### config.mk
export PLATFORM = asap7
export DESIGN_NAME = imem_loader_flat
export DESIGN_NICKNAME = d
export VERILOG_FILES = /design/src/rtl/imem_loader_pkg.sv /design/src/rtl/imem_loader_if.sv /design/src/rtl/imem_word_packer.sv /design/src/rtl/imem_loader.sv /design/src/flat_wrapper.sv
export SDC_FILE = /design/constraint.sdc
export NUM_CORES = 1
export LEC_CHECK = 0
export BUFFER_PORTS_ARGS = -buffer_cell BUFx2_ASAP7_75t_R
export CORE_MARGIN = 1
export CORE_UTILIZATION = 45
export CORNER = WC
export DETAILED_ROUTE_END_ITERATION = 7
export PLACE_DENSITY_LB_ADDON = 0.08
export SYNTH_ARGS = -nofsm -noshare
export SYNTH_HDL_FRONTEND = slang
export SYNTH_SLANG_ARGS = --single-unit
### constraint.sdc
# times in ps, capacitances in fF
create_clock -name clk -period 1086 [get_ports clk]
set_clock_uncertainty 10 [all_clocks]
set_input_delay 54.3 -clock clk [delete_from_list [all_inputs] [get_ports clk]]
set_output_delay 54.3 -clock clk [all_outputs]
set_load 1 [all_outputs]
### src/rtl/imem_loader_pkg.sv
// Shared types and helpers for the boot-time instruction memory loader.
package imem_loader_pkg;

    localparam int LEN_W = 16;

    typedef enum logic [1:0] {
        IDLE,
        LEN_LO,
        LEN_HI,
        DATA
    } state_t;

    // Byte lane of the next data byte; byte_size is a power of two.
    function automatic logic [LEN_W-1:0] lane_of(input logic [LEN_W-1:0] cnt,
                                                 input int unsigned      byte_size);
        return cnt % LEN_W'(byte_size);
    endfunction

endpackage

### src/rtl/imem_loader_if.sv
// Byte stream in (valid/ready) and word write port out of the loader.
interface imem_loader_if #(
    parameter int BYTE_SIZE  = 4,
    parameter int ADDR_WIDTH = 12
);
    logic                    s_valid;
    logic [7:0]              s_data;
    logic                    s_ready;
    logic                    wr_en;
    logic [ADDR_WIDTH-1:0]   wr_addr;
    logic [8*BYTE_SIZE-1:0]  wr_data;
    logic [BYTE_SIZE-1:0]    wr_be;

    // master: stream source / memory side; slave: the loader itself
    modport master (
        output s_valid, s_data,
        input  s_ready, wr_en, wr_addr, wr_data, wr_be
    );

    modport slave (
        input  s_valid, s_data,
        output s_ready, wr_en, wr_addr, wr_data, wr_be
    );

endinterface

### src/rtl/imem_word_packer.sv
// Packs bytes little-endian into one word and emits a registered write on flush.
module imem_word_packer #(
    parameter int BYTE_SIZE = 4,
    parameter int LANE_W    = 2
) (
    input  logic                   clk,
    input  logic                   rst_n,
    input  logic                   clear,
    input  logic                   load,
    input  logic                   flush,
    input  logic [7:0]             byte_in,
    input  logic [LANE_W-1:0]      lane,
    output logic [8*BYTE_SIZE-1:0] word,
    output logic [BYTE_SIZE-1:0]   be,
    output logic                   strobe
);

    logic [8*BYTE_SIZE-1:0] acc_data;
    logic [BYTE_SIZE-1:0]   acc_be;
    logic [8*BYTE_SIZE-1:0] merged_data;
    logic [BYTE_SIZE-1:0]   merged_be;

    // NOTE: every output of this block gets a default first, so no path can infer a latch.
    always_comb begin
        merged_data               = acc_data;
        merged_be                 = acc_be;
        merged_data[lane*8 +: 8]  = byte_in;
        merged_be[lane]           = 1'b1;
    end

    // NOTE: the accumulator is a handful of flops, not a RAM array, so it is reset like any other state.
    always_ff @(posedge clk or negedge rst_n) begin
        if (!rst_n) begin
            acc_data <= '0;
            acc_be   <= '0;
            word     <= '0;
            be       <= '0;
            strobe   <= 1'b0;
        end else begin
            // NOTE: non-blocking assignments so all flops update from pre-edge values.
            strobe <= 1'b0;
            if (clear) begin
                acc_data <= '0;
                acc_be   <= '0;
            end else if (load) begin
                if (flush) begin
                    word     <= merged_data;
                    be       <= merged_be;
                    strobe   <= 1'b1;
                    acc_data <= '0;
                    acc_be   <= '0;
                end else begin
                    acc_data <= merged_data;
                    acc_be   <= merged_be;
                end
            end
        end
    end

endmodule

### src/rtl/imem_loader.sv
// Length-prefixed byte stream loader into the instruction memory; holds the core while loading.
module imem_loader
    import imem_loader_pkg::*;
#(
    parameter int BYTE_SIZE  = 4,
    parameter int ADDR_WIDTH = 12,
    parameter int MEM_BYTES  = 56
) (
    input  logic         clk,
    input  logic         rst_n,
    input  logic         start,
    imem_loader_if.slave bus,
    output logic         busy,
    output logic         cpu_hold,
    output logic         done,
    output logic         err
);

    localparam int LANE_W = (BYTE_SIZE > 1) ? $clog2(BYTE_SIZE) : 1;

    state_t                state_q, state_d;
    logic [LEN_W-1:0]      cnt_q;
    logic [LEN_W-1:0]      len_q;
    logic [7:0]            len_lo_q;
    logic [ADDR_WIDTH-1:0] wr_addr_q;
    logic                  done_q, err_q;

    logic                  fire, clear, load, flush, set_done, set_err, last_byte;
    logic [LEN_W-1:0]      len_rx;
    logic [LANE_W-1:0]     lane;

    assign bus.s_ready = (state_q != IDLE);
    assign fire        = bus.s_valid && bus.s_ready;
    assign len_rx      = {bus.s_data, len_lo_q};
    assign last_byte   = ((cnt_q + LEN_W'(1)) == len_q);
    assign lane        = LANE_W'(lane_of(cnt_q, BYTE_SIZE));

    always_ff @(posedge clk or negedge rst_n) begin
        if (!rst_n) state_q <= IDLE;
        else        state_q <= state_d;
    end

    always_comb begin
        state_d  = state_q;
        clear    = 1'b0;
        load     = 1'b0;
        flush    = 1'b0;
        set_done = 1'b0;
        set_err  = 1'b0;
        case (state_q)
            IDLE: begin
                if (start) begin
                    clear   = 1'b1;
                    state_d = LEN_LO;
                end
            end
            LEN_LO: begin
                if (fire) state_d = LEN_HI;
            end
            LEN_HI: begin
                if (fire) begin
                    if (len_rx == '0) begin
                        set_done = 1'b1;
                        state_d  = IDLE;
                    end else if (len_rx > LEN_W'(MEM_BYTES)) begin
                        set_err = 1'b1;
                        state_d = IDLE;
                    end else begin
                        state_d = DATA;
                    end
                end
            end
            DATA: begin
                if (fire) begin
                    load  = 1'b1;
                    flush = last_byte || (lane == LANE_W'(BYTE_SIZE - 1));
                    if (last_byte) begin
                        set_done = 1'b1;
                        state_d  = IDLE;
                    end
                end
            end
            default: state_d = IDLE;
        endcase
    end

    always_ff @(posedge clk or negedge rst_n) begin
        if (!rst_n) begin
            cnt_q     <= '0;
            len_q     <= '0;
            len_lo_q  <= '0;
            wr_addr_q <= '0;
            done_q    <= 1'b0;
            err_q     <= 1'b0;
        end else begin
            if (clear) begin
                cnt_q  <= '0;
                done_q <= 1'b0;
                err_q  <= 1'b0;
            end
            if (state_q == LEN_LO && fire) len_lo_q <= bus.s_data;
            if (state_q == LEN_HI && fire) len_q    <= len_rx;
            if (load)                      cnt_q    <= cnt_q + LEN_W'(1);
            // Word address of the flushing byte: counter with lane bits cleared.
            if (flush) wr_addr_q <= ADDR_WIDTH'(cnt_q) & ~ADDR_WIDTH'(BYTE_SIZE - 1);
            if (set_done) done_q <= 1'b1;
            if (set_err)  err_q  <= 1'b1;
        end
    end

    imem_word_packer #(
        .BYTE_SIZE (BYTE_SIZE),
        .LANE_W    (LANE_W)
    ) u_packer (
        .clk     (clk),
        .rst_n   (rst_n),
        .clear   (clear),
        .load    (load),
        .flush   (flush),
        .byte_in (bus.s_data),
        .lane    (lane),
        .word    (bus.wr_data),
        .be      (bus.wr_be),
        .strobe  (bus.wr_en)
    );

    assign bus.wr_addr = wr_addr_q;
    assign busy        = (state_q != IDLE);
    assign cpu_hold    = busy;
    assign done        = done_q;
    assign err         = err_q;

endmodule

### src/flat_wrapper.sv
// flat-port wrapper written by rule: the top's interface ports become plain ports
module imem_loader_flat import imem_loader_pkg::*;
#(
    parameter int BYTE_SIZE  = 4,
    parameter int ADDR_WIDTH = 12,
    parameter int MEM_BYTES  = 56
)
  (clk, rst_n, start, busy, cpu_hold, done, err, bus_s_valid, bus_s_data, bus_s_ready, bus_wr_en, bus_wr_addr, bus_wr_data, bus_wr_be);
  imem_loader_if #(.BYTE_SIZE(BYTE_SIZE), .ADDR_WIDTH(ADDR_WIDTH)) bus_i ();
  input  logic clk;
  input  logic rst_n;
  input  logic start;
  output logic busy;
  output logic cpu_hold;
  output logic done;
  output logic err;
  input wire logic [$bits(bus_i.s_valid)-1:0] bus_s_valid;
  input wire logic [$bits(bus_i.s_data)-1:0] bus_s_data;
  output wire logic [$bits(bus_i.s_ready)-1:0] bus_s_ready;
  output wire logic [$bits(bus_i.wr_en)-1:0] bus_wr_en;
  output wire logic [$bits(bus_i.wr_addr)-1:0] bus_wr_addr;
  output wire logic [$bits(bus_i.wr_data)-1:0] bus_wr_data;
  output wire logic [$bits(bus_i.wr_be)-1:0] bus_wr_be;
  assign bus_i.s_valid = bus_s_valid;
  assign bus_i.s_data = bus_s_data;
  assign bus_s_ready = bus_i.s_ready;
  assign bus_wr_en = bus_i.wr_en;
  assign bus_wr_addr = bus_i.wr_addr;
  assign bus_wr_data = bus_i.wr_data;
  assign bus_wr_be = bus_i.wr_be;
  imem_loader #(.BYTE_SIZE(BYTE_SIZE), .ADDR_WIDTH(ADDR_WIDTH), .MEM_BYTES(MEM_BYTES)) u_core (.clk(clk), .rst_n(rst_n), .start(start), .bus(bus_i), .busy(busy), .cpu_hold(cpu_hold), .done(done), .err(err));
endmodule
## Yosys cells after proc, flatten, opt, wreduce, memory -nomap -nowiden

Cells that the tools add are included.

- Add/sub/neg operators: 2
- Order comparisons: 3
- Equal/unequal tests: 10
- Shifts and indexed selects: 2
- Muxes and demuxes: 40
- Bitwise logic cells: 2
- Reductions and logical operators: 13

Operators by type and width:

| kind | number |
|---|---|
| 2-to-1 mux 32 bit | 3 |
| negator 5 -> 34 bit | 1 |
| variable shift 8 x 34 -> 32 bit, first input constant | 1 |
| variable part select 8 x 34 -> 32 bit | 1 |
| bitwise mux 32 bit | 1 |
| 2-to-1 mux 16 bit | 2 |
| 2-to-1 mux 1 bit | 21 |
| adder 16 x 1 -> 16 bit, second input constant | 1 |
| equality test 16 bit | 1 |
| greater-than comparator 16 x 6 -> 1 bit, second input constant | 1 |
| logical NOT 16 bit | 1 |
| 2-to-1 mux 2 bit | 7 |
| 2-to-1 mux 4 bit | 3 |
| inequality test 2 x 1 -> 1 bit, second input constant | 4 |
| case mux 2 bit (4 select lines) | 1 |
| nonzero test 2 bit | 4 |
| equality test 2 bit, second input constant | 3 |
| AND reduction 5 bit | 1 |
| logical AND 1 bit | 4 |
| bitwise OR 4 bit | 1 |
| less-than comparator 2 x 3 -> 1 bit, second input constant | 1 |
| AND reduction 3 bit | 1 |
| demux 1 bit (select 2 bit) | 1 |
| equality test 2 x 1 -> 1 bit, second input constant | 1 |
| other kinds (6) | 6 |

- Register bits: 127

## Logic depth before layout (Yosys ltp)

Gate-level depths: netlist of the first run.

- Depth in word-level cells: 8
- Mapped depth: 13
- Mapped depth without buffers: 9

## Cells and area by module

Synthesis of the first run repeated with hierarchy kept, for this count alone.

- Cells, all modules: 665
- Area, all modules: 97.249 um^2

By module, submodules not included:

| module | times used | cells each | area an instance (um^2) | sequential area each (um^2) |
|---|---|---|---|---|
| imem_word_packer | 1 | 335 | 50.622 | 27.673 |
| imem_loader | 1 | 330 | 46.627 | 20.470 |

## Worst setup path before layout of the first run

Ideal clock, no wire load.

- Path type: reg2reg
- From: register u_core.cnt_q[2]
- To: register u_core.u_packer.acc_data[10]
- Setup time: 33.3 ps
- Arrival: 651.9 ps
- Data required time: 1042.7 ps
- Path slack: 390.8 ps
- Stages on the path, launching flop included: 12
- Buffers on the path: 3
- Cell sequence: DFFASRHQNx1 -> OR4x1 -> OR3x1 -> OR4x1 -> XNOR2x1 -> AO211x2 -> AO32x1 -> BUFx3 -> NOR2x2 -> BUFx2 -> AO32x1 -> BUFx2

- Cells in the longest elaborated chain, start to end: 8

Ends and longest elaborated chain:

| element | line | text |
|---|---|---|
| from (decl) | imem_loader.sv:22 | `logic [LEN_W-1:0] cnt_q;` |
| from (signal assigned) | imem_loader.sv:103 | `if (load) cnt_q <= cnt_q + LEN_W'(1);` |
| adder 16 x 1 -> 16 bit | imem_loader.sv:35 | `assign last_byte = ((cnt_q + LEN_W'(1)) == len_q);` |
| equality test 16 bit | imem_loader.sv:35 |  |
| logical OR 1 bit | imem_loader.sv:76 | `flush = last_byte \|\| (lane == LANE_W'(BYTE_SIZE - 1));` |
| 2-to-1 mux 1 bit | imem_loader.sv:74 | `if (fire) begin` |
| 2-to-1 mux 1 bit | imem_loader.sv:50 | `case (state_q)` |
| 2-to-1 mux 32 bit | imem_word_packer.sv:46 | `if (flush) begin` |
| 2-to-1 mux 32 bit | imem_word_packer.sv:45 | `end else if (load) begin` |
| 2-to-1 mux 32 bit | imem_word_packer.sv:42 | `if (clear) begin` |
| to (signal assigned) | imem_word_packer.sv:53 | `acc_data <= merged_data;` |
| to (decl) | imem_word_packer.sv:18 | `logic [8*BYTE_SIZE-1:0] acc_data;` |

No other way between the ends. The select of a mux whose other input is x is not followed.
A chain may end at the register's enable or synchronous reset.

## Worst setup path in the final report of the first run

- From: register u_core.cnt_q[1]
- To: register u_core.u_packer.word[14]

- Cells in the longest elaborated chain, start to end: 6
- Elaborated cells on any way between the ends: 11
- Classes of those cells: add/sub (2); eq/ne (2); shift (2); mux (3); reduce/logical (2)

Ends and longest elaborated chain:

| element | line | text |
|---|---|---|
| adder 16 x 1 -> 16 bit | imem_loader.sv:35 |  |
| equality test 16 bit | imem_loader.sv:35 |  |
| logical OR 1 bit | imem_loader.sv:76 |  |
| 2-to-1 mux 1 bit | imem_loader.sv:74 |  |
| 2-to-1 mux 1 bit | imem_loader.sv:50 |  |
| AND reduction 3 bit (no line) | - |  |
| to (signal assigned) | imem_word_packer.sv:47 | `word <= merged_data;` |
| to (decl) | imem_word_packer.sv:13 | `output logic [8*BYTE_SIZE-1:0] word,` |

Several ways; a longest one is shown, not always the timed one.

==> flow_summary.yaml, run 1 <==
outcome:
  status: "finished, final reports clean"
timing:
  fin_tns_setup_ps: 0
  hold_violations: 0
  maxSlewHeadroom_pct: 18.9
  fmax_mhz: 1040
  finalSetupViolCount: 0
  finalMaxSlewViolations: 0
  layout_worst_path_cycle_share_pct: 88.2
  period_needed_ps: 957
  rsz0062_at_grt: "false"
  tightest_slew_ps: 259
detailed_routing:
  m3WireLength_um: 972
  drtIter0Drc: 134
  routedLengthm2_um: 828
  wl_m4_um: 154
  vias: 6547
  wl_per_cell_um: 2.13
  viasPerCell: 6.97
  ant_nets: 0
  drt_first_pass_iters: 4
  drc_errors: 0
  drt_wl_total_um: 2000
cts:
  clock_latency_ps: 123
  cts_made_buffers: 17
  cts_root_buf: "BUFx4"
  postCtsSetupBuffers: 0
  ctsHtreeMaxLevel: 4
  cts_tree: "built"
  ctsLongestPathBuffers: 2
  path_clk_slew_ps: 22
  clkSinkCount: 127
  cts.hold.buffers_added: 15
placement:
  place_inst: 892
  dpl.hpwl_um: 1340
  routabilityCongestion: 0.564
  portBuffers: 63
critical_path:
  cp_slowest_cell: "DFFASRHQNx1"
  critPathLaunchType: "flop"
  cp.arrival_ps: 1029
  worstReg2RegStart: "u_core.cnt_q[1]"
  slowest_delay_ps: 141
  crit_path_max_fanout: 21
  critPathKind: "flop to flop"
  crit_top_cell: "OR3x1"
  end_kind: "flop"
  r2r_end: "u_core.u_packer.word[14]"
  cp_top_family: "simple AND/OR/NAND/NOR gates"
  critPathBufInv: 1
  ff2ff_path_depth: 9
  r2r_slack_ps: 129
  cp.required_ps: 1158
  crit_path_cell_trace: "OR4x1 -> OR3x1 -> OR3x1 -> XNOR2x2 -> AND5x1 -> AO32x2 -> NAND2x2 -> BUFx3 -> AOI22x1"
grt:
  grt_max_degree: 53
  grt_usage_pct: 8.70
  grt-ovfl-total: 0
  grt_pass1_vias: 6030
  grt_pass1_wl_um: 3130
die:
  die_w_um: 16.8
  die-area_sq_um: 281
  die_h_um: 16.8
  rows: 54
  initial_core_util_pct: 45.7
  coreArea_sq_um: 214
  ios: 66
pwr:
  p_leak_nw: 1020
  max-vdd-ir-drop_mv: 1.18
  power.density_mw_per_mm2: 4540
  finalPower_mw: 0.510
synth:
  synth_compound_area_share_pct: 22.6
  synthDistinctLibCells: 38
  synth-simple-area-share_pct: 13.7
  synthCells: 668
  ys_warn_count: 1
  syn_area_sq_um: 97.9
  avgSynthCellArea_sq_um: 0.147
  yosysSeqAreaShare_pct: 49.2
  ys_seq_elements: 127
  synth_comb_area_leader: "compound AO/OA/AOI/OAI gates"
  synth_adder_area_share_pct: 0
  synthXorXnorAreaFrac_pct: 3.62
layout:
  fill_cells: 1154
  final_cells: 939
  area_growth_pct: 14.8
  nets: 831
  multi_input_area_sq_um: 39.0
  diodes: 0
  drive_gt1_share_pct: 25.6
  regArea_sq_um: 48.1
worst_hold_path:
  hold_class: "input port to asynchronous set/reset pin"
job:
  cap_violations: 0
## layer usage
metal / up-vias / global-route usage [%] / share of wire [%]
M7: - / 0 / 0
M6: 0 / 0 / 0
M5: 0 / 2.45 / 2.3
M4: 46 / 2.16 / 7.7
M3: 340 / 16.9 / 49
M2: 3762 / 21.3 / 41
M1: 2399 / - / -
## stage by stage
stage	hold slack [ps]	utilization, %	worst slack [ps]	area (sq um)
CTS	0.980	52.4	134	112
finish	3.24	52.5	129	112
floorplan	16.1	-	391	103
global placement	73.2	49.4	161	106
detailed placement	74.3	49.4	142	106
global route	2.38	52.5	102	112
## worst max path at each step
stage               startpoint                      endpoint  slack (ps)  depth (start not counted)
2_1_floorplan  u_core.cnt_q[2]  u_core.u_packer.acc_data[10]         391                         11
3_3_place_gp   u_core.cnt_q[1]       u_core.u_packer.word[1]         161                          9
3_5_place_dp   u_core.cnt_q[1]      u_core.u_packer.word[14]         142                          9
4_1_cts        u_core.cnt_q[1]      u_core.u_packer.word[14]         134                          9
5_1_grt        u_core.cnt_q[1]      u_core.u_packer.word[14]         102                          9
6_report       u_core.cnt_q[1]      u_core.u_packer.word[14]         129                          9
## power by group
part,switching (mW),internal (mW),leakage [nW]
clock network,0.0437,0.0749,108
logic,0.0949,0.0983,618
registers,0.0385,0.159,296
## flip-flops by register name, indices dropped and copies added, names as in the netlist
register	cells
u_core.bus.wr_addr	10
u_core.u_packer.strobe	1
u_core.u_packer.word	32
u_core.len_q	16
u_core.u_packer.be	4
u_core.u_packer.acc_data	32
u_core.u_packer.acc_be	4
u_core.done	1
u_core.len_lo_q	8
u_core.cnt_q	16
u_core.state_q	2
u_core.err	1
## cells in the final DEF, fill, tap and decap left out, types with 7 or more instances in the layout
cell,synthesis,final
XNOR2x2,19,19
OAI21x1,12,12
NAND2x1,36,36
OA211x2,25,25
BUFx2,70,81
AOI21x1,19,19
AND2x2,12,12
AO32x1,34,33
BUFx10,0,21
OR2x2,7,7
DFFASRHQNx1,127,127
TIEHIx1,1,127
AO21x1,35,35
AOI22x1,27,27
OA21x2,20,20
OR4x1,7,7
INVx1,102,102
NOR2x1,31,31
AND3x1,23,23
OR3x1,17,17
## kinds of logic (layout without fill, tap and decap cells)
kind of cell / count (synthesis) / after routing
compound gates: 187 / 187
xor+xnor: 22 / 22
buf+inv: 184 / 220
flops: 127 / 127
other cells: 2 / 129
simple gates: 146 / 146
## cell usage after synthesis, drive strengths merged
| cell | count | share of area, % |
|---|---|---|
| INV | 103 | 4.6 |
| BUF | 81 | 6.3 |
| NOR3 | 2 | 0.33 |
| AOI211 | 2 | 0.36 |
| NAND3 | 1 | 0.16 |
| AOI22 | 27 | 4.0 |
| XNOR2 | 20 | 3.3 |
| TIEHI | 1 | 0.045 |
| OR2 | 7 | 0.63 |
| AND5 | 4 | 0.48 |
| OAI21 | 12 | 1.4 |
| XOR2 | 2 | 0.33 |
| AND4 | 4 | 0.42 |
| AO32 | 34 | 4.1 |
| NAND2 | 37 | 3.4 |
| AO22 | 5 | 0.71 |
| AND3 | 23 | 2.1 |
| AO21 | 35 | 3.1 |
| OR3 | 17 | 1.5 |
| OA21 | 20 | 2.1 |
| OA221 | 1 | 0.24 |
| OAI22 | 4 | 0.60 |
| AND2 | 12 | 1.1 |
| OR4 | 7 | 0.73 |
| OA211 | 25 | 3.0 |
| AO211 | 1 | 0.24 |
| AOI21 | 19 | 2.3 |
| DFFASRHQN | 127 | 49 |
| TIELO | 1 | 0.045 |
| AO31 | 2 | 0.48 |
| NOR2 | 32 | 2.9 |
## worst min-delay path, stage by stage
cell   delay, ps
BUFx2         19
BUFx2         22
BUFx2         23
BUFx5         53
## area by class of cell
type / instances / area share, %
Timing Repair Buffer: 86 / 5.75
Tap cell: 108 / 2.80
Clock buffer: 25 / 4.37
Tie cell: 129 / 5.02
Inverter: 103 / 4.02
Clock inverter: 6 / 0.441
Sequential cell: 127 / 42.8
Multi-Input combinational cell: 355 / 34.7
Power figures use the tool's default switching activity.
==> inputs of run 2 (changes only) <==
Settings changed: ABC_AREA set to 1.
==> run 2 against run 1 <==
Net effect: area after synthesis up 18%; cell area is 17% higher; sequential share of layout area is 6.1 points lower; worst hold slack improved by 1.0 ps; clock-buffer cell count is 5 lower; register-to-register slack gained 170 ps; synthesized cell count rose by 19%; cell count grew 17%.
==> flow_summary.yaml, run 2 <==
outcome:
  status: "finished, final reports clean"
detailed_routing:
  wl_per_cell_um: 2.03
  drt_first_pass_iters: 4
  drc_errors: 0
  ant_nets: 0
  vias: 7345
  viasPerCell: 6.71
  drtIter0Drc: 108
  drt_wl_total_um: 2220
die:
  coreArea_sq_um: 255
  die-area_sq_um: 325
  die_w_um: 18.0
  die_h_um: 18.0
  rows: 59
  ios: 66
  initial_core_util_pct: 45.5
synth:
  ys_seq_elements: 127
  synthDistinctLibCells: 32
  synth_common_cells: "127 x DFFASRHQNx1, 96 x NAND2x1, 95 x INVx1"
  synth_top_area_share_pct: 41.6
  ys_async_sr_fraction_pct: 100
  syn_area_sq_um: 116
  synth.area.top_cells: "DFFASRHQNx1 42%, NAND2x1 7.3%, NAND3x1 7.1%"
  synth_flop_cell: "DFFASRHQNx1"
  yosysSeqAreaShare_pct: 41.6
  avgSynthCellArea_sq_um: 0.146
  yosysTopAreaCell: "DFFASRHQNx1"
  synth_most_common_cell: "DFFASRHQNx1"
  synthCells: 793
  ys_warn_count: 1
timing:
  fmax_mhz: 1270
  tightest_slew_ps: 254
  whs_ps: 4.28
  period_needed_ps: 787
  layout_worst_path_cycle_share_pct: 72.5
  rsz0062_at_grt: "false"
  finalMaxSlewViolations: 0
  fin_tns_setup_ps: 0
  maxSlewHeadroom_pct: 20.5
  finalSetupViolCount: 0
  hold_violations: 0
cts:
  ctsHtreeMaxLevel: 4
  path_clk_slew_ps: 23
  cts.hold.buffers_added: 14
  cts_made_buffers: 17
  cts_tree: "built"
  clkSinkCount: 127
  cts_root_buf: "BUFx4"
  clock_latency_ps: 123
  ctsLongestPathBuffers: 2
  postCtsSetupBuffers: 0
placement:
  dpl.hpwl_um: 1500
  portBuffers: 63
  place_inst: 1049
  placed_area_sq_um: 125
  routabilityCongestion: 0.545
critical_path:
  critPathLaunchType: "flop"
  crit_path_max_fanout: 47
  cp.arrival_ps: 865
  critPathKind: "flop to flop"
  cp.required_ps: 1164
  end_kind: "flop"
layout:
  top_regs: "u_core.u_packer.acc_data x32, u_core.u_packer.word x32"
  area_growth_pct: 13.3
  final_cells: 1094
  fill_cells: 1387
  fin_area_sq_um: 131
  diodes: 0
  drive_gt1_share_pct: 20.9
  nets: 976
  mostFrequentLayoutCells: "127 x DFFASRHQNx1, 127 x TIEHIx1, 96 x NAND2x1, 93 x INVx1, 80 x BUFx2"
job:
  cap_violations: 0
grt:
  grt-ovfl-total: 0
  grt_pass1_wl_um: 3520
  grt_pass1_vias: 6649
  grt_max_degree: 85
  grt_usage_pct: 8.49
pwr:
  max-vdd-ir-drop_mv: 1.65
  p_leak_nw: 1200
  power.density_mw_per_mm2: 3630
worst_hold_path:
  hold_class: "input port to asynchronous set/reset pin"
==> run 2: changes by cell type after synthesis, sizes merged, moves of 8 or more <==
cell,before,now
OR3,17,1
XNOR2,20,5
AND3,23,13
OAI22,4,43
OA211,25,0
NOR2,32,71
XOR2,2,13
NAND2,37,131
AO32,34,10
BUF,81,63
AOI22,27,0
OAI21,12,65
NAND3,1,51
INV,103,95
==> run 2: where the power goes <==
| group | internal (mW) | switching [mW] | leakage, nW |
|---|---|---|---|
| clock | 0.0633 | 0.0478 | 97.0 |
| combinational | 0.0831 | 0.117 | 815 |
| sequential | 0.142 | 0.0220 | 287 |
| total | 0.288 | 0.187 | 1200 |
==> run 2: metal layers <==
layer	track usage (%)	wire length, um
M3	16.1	1050
M6	0	0
M4	2.24	188
M2	21.6	934
M7	0	0
M5	2.00	44
==> run 2: cells by family (layout without fill, tap and decap cells) <==
| kind of cell | Yosys count | in the layout | share of synthesized area [%] |
|---|---|---|---|
| flip-flops | 127 | 127 | 41.6 |
| XOR/XNOR | 18 | 18 | 2.54 |
| AO/OA/AOI/OAI | 195 | 195 | 19.5 |
| buffers and inverters | 158 | 214 | 8.44 |
| other | 2 | 129 | 0.0756 |
| AND/OR/NAND/NOR | 293 | 293 | 27.8 |
==> run 2: cell type report <==
| class | count | area, sq um | share of cell area (%) |
|---|---|---|---|
| Multi-Input combinational cell | 506 | 57.8 | 44.0 |
| Sequential cell | 127 | 48.1 | 36.7 |
| Timing Repair Buffer | 88 | 6.82 | 5.20 |
| Tie cell | 129 | 5.64 | 4.30 |
| Inverter | 95 | 4.23 | 3.22 |
| Clock buffer | 20 | 3.95 | 3.01 |
| Tap cell | 118 | 3.44 | 2.62 |
| Clock inverter | 11 | 1.18 | 0.900 |
==> run 2: through the flow <==
stage / total power, mW / utilization, % / setup slack [ps]
finish: 0.477 / 51.5 / 299
global route: 0.496 / 51.5 / 267
CTS: 0.481 / 51.5 / 301
detailed placement: 0.369 / 49.1 / 299
global placement: 0.368 / 49.1 / 314
floorplan: 0.339 / - / 485
==> run 2: final timing paths <==
kind                             startpoint                  endpoint  slack [ps]  cells after the start
setup / recovery            u_core.cnt_q[0]  u_core.u_packer.word[14]         299                     12
hold / removal                        rst_n    u_core.bus.wr_addr[11]           4                      4
setup reg to reg            u_core.cnt_q[0]  u_core.u_packer.word[14]         299                     12
hold reg to reg            u_core.cnt_q[15]          u_core.cnt_q[15]          73                      1
max in group asynchronous             rst_n           u_core.cnt_q[8]         962                      4
min in group clk              bus_s_data[1]        u_core.len_lo_q[1]           6                      3
==> run 2: critical path, cell delays in order (launching register included) <==
cell	delay [ps]
DFFASRHQNx1	134
NOR2x2	100
NAND2x2	73
NOR2x2	47
NAND2x2	33
XNOR2x1	43
XOR2x1	43
NOR2x1	24
AND2x2	39
AOI21x1	17
BUFx5	99
OAI21x1	43
NAND2x2	27
==> inputs of run 3 (changes only) <==
Clock period 1086 ps to 750 ps, I/O delays scaled along.
==> run 3 against run 2 <==
Net effect: maximum frequency rose by 15%; worst hold slack better by 0.77 ps; global-route usage up 0.31 points; sequential power rose by 45%; setup slack got worse by 240 ps; core utilization increased by 0.56 points; critical path type unchanged.
==> flow_summary.yaml, run 3 (same netlist as run 2, synthesis figures left out) <==
die:
  coreArea_sq_um: 255
  die_w_um: 18.0
  initial_core_util_pct: 45.5
  rows: 59
  die_h_um: 18.0
  die-area_sq_um: 325
  ios: 66
timing:
  hold_violations: 0
  maxSlewHeadroom_pct: 19.6
  finalMaxSlewViolations: 0
  rsz0062_at_grt: "false"
  fin_tns_setup_ps: 0
  layout_worst_path_cycle_share_pct: 91.6
  tightest_slew_ps: 257
  setup_ws_ps: 63.2
  whs_ps: 5.05
  period_needed_ps: 687
  finalSetupViolCount: 0
  fmax_mhz: 1460
pwr:
  max-vdd-ir-drop_mv: 2.00
  p_clk_share_pct: 23.2
  p_seq_share_pct: 34.2
  p_leak_nw: 1220
  power.density_mw_per_mm2: 5220
  finalPower_mw: 0.693
  p_sw_share_pct: 39.3
  combPwrFrac_pct: 42.7
  p_int_mw: 0.419
  switching_power_mw: 0.272
detailed_routing:
  drt_wl_total_um: 2290
  drt_first_pass_iters: 6
  drtIter0Drc: 189
  vias: 7554
  viasPerCell: 6.79
  ant_nets: 0
  wl_per_cell_um: 2.06
  drc_errors: 0
grt:
  use_m3_pct: 17.9
  grt_pass1_vias: 6914
  grt_max_degree: 68
  grtUsagem4_pct: 1.63
  grt_pass1_wl_um: 3630
  m2_usage_pct: 21.4
  top_usage_layer: "M2"
  grt-ovfl-total: 0
  grt_usage_pct: 8.80
cts:
  cts_tree: "built"
  clock_latency_ps: 124
  ctsHtreeMaxLevel: 4
  cts_made_buffers: 17
  ctsLongestPathBuffers: 2
  clkSinkCount: 127
  path_clk_slew_ps: 23
  cts_root_buf: "BUFx4"
outcome:
  status: "finished, final reports clean"
critical_path:
  r2r_end: "u_core.u_packer.word[0]"
  critPathLaunchType: "flop"
  ff2ff_path_depth: 12
  cp.arrival_ps: 765
  worstReg2RegStart: "u_core.cnt_q[3]"
  r2r_slack_ps: 63
  critPathKind: "flop to flop"
  crit_path_max_fanout: 40
  cp.required_ps: 828
  end_kind: "flop"
placement:
  dpl.hpwl_um: 1540
  portBuffers: 63
  pre_cts_ws_ps: 70.5
  routabilityCongestion: 0.568
  placed_area_sq_um: 125
  place_inst: 1054
layout:
  diodes: 0
  final_cells: 1112
  fin_area_sq_um: 133
  fin_util_pct: 52.1
  area_growth_pct: 14.5
  mostFrequentLayoutCells: "127 x DFFASRHQNx1, 127 x TIEHIx1, 97 x BUFx2, 96 x NAND2x1, 93 x INVx1"
  drive_gt1_share_pct: 22.3
  nets: 993
  fill_cells: 1402
  top_regs: "u_core.u_packer.acc_data x32, u_core.u_packer.word x32"
worst_hold_path:
  hold_class: "input port to asynchronous set/reset pin"
job:
  cap_violations: 0
## run 3: critical path, cell delays in order, from the launching register on
cell         delay [ps]
DFFASRHQNx1         122
NOR2x1               65
NAND2x2              45
NOR2x2               32
NAND2x2              32
XOR2x2               51
XOR2x1               41
NOR2x1               26
NAND2x1              19
OAI21x1              27
BUFx5                97
NAND3x1              42
NAND2x2              22
## run 3: final cells by class
class	count	area (sq um)	share of cell area [%]
tap	118	3.44	2.60
tie	129	5.64	4.26
clock inverter	11	1.18	0.891
inverter	95	4.23	3.19
multi-input combinational	506	57.8	43.6
clock buffer	21	3.99	3.01
sequential	127	48.1	36.3
timing repair buffer	105	8.19	6.18
## run 3: worst max path at each step
stage          cells past startpoint             from                 endpoint  slack, ps
4_1_cts                           12  u_core.cnt_q[3]    u_core.u_packer.be[0]         67
2_1_floorplan                     13  u_core.cnt_q[1]   u_core.bus.wr_addr[11]        149
3_3_place_gp                      11  u_core.cnt_q[6]  u_core.u_packer.word[3]         71
3_5_place_dp                      12  u_core.cnt_q[3]  u_core.u_packer.word[0]         71
5_1_grt                           12  u_core.cnt_q[3]    u_core.u_packer.be[2]         40
6_report                          12  u_core.cnt_q[3]  u_core.u_packer.word[0]         63
## run 3: metal layers
metal	share of wire [%]	wire, um
M7	0	0
M4	5.8	133
M3	50	1140
M2	42	960
M6	0	0
M5	2.4	54
## run 3: what timing repair did
| action | in CTS | in global routing |
|---|---|---|
| hold buffers | 26 | 0 |
| setup buffers | 0 | 0 |
| endpoints found under the hold margin | 92 | 0 |
## run 3: power groups by stage
stage	Clock, mW	Sequential (mW)	Combinational, mW
final	0.160	0.237	0.296
after CTS	0.162	0.237	0.299
after global placement	0	0.239	0.294
after global routing	0.167	0.239	0.314
after detailed placement	0	0.240	0.296
after floorplan	0	0.237	0.253
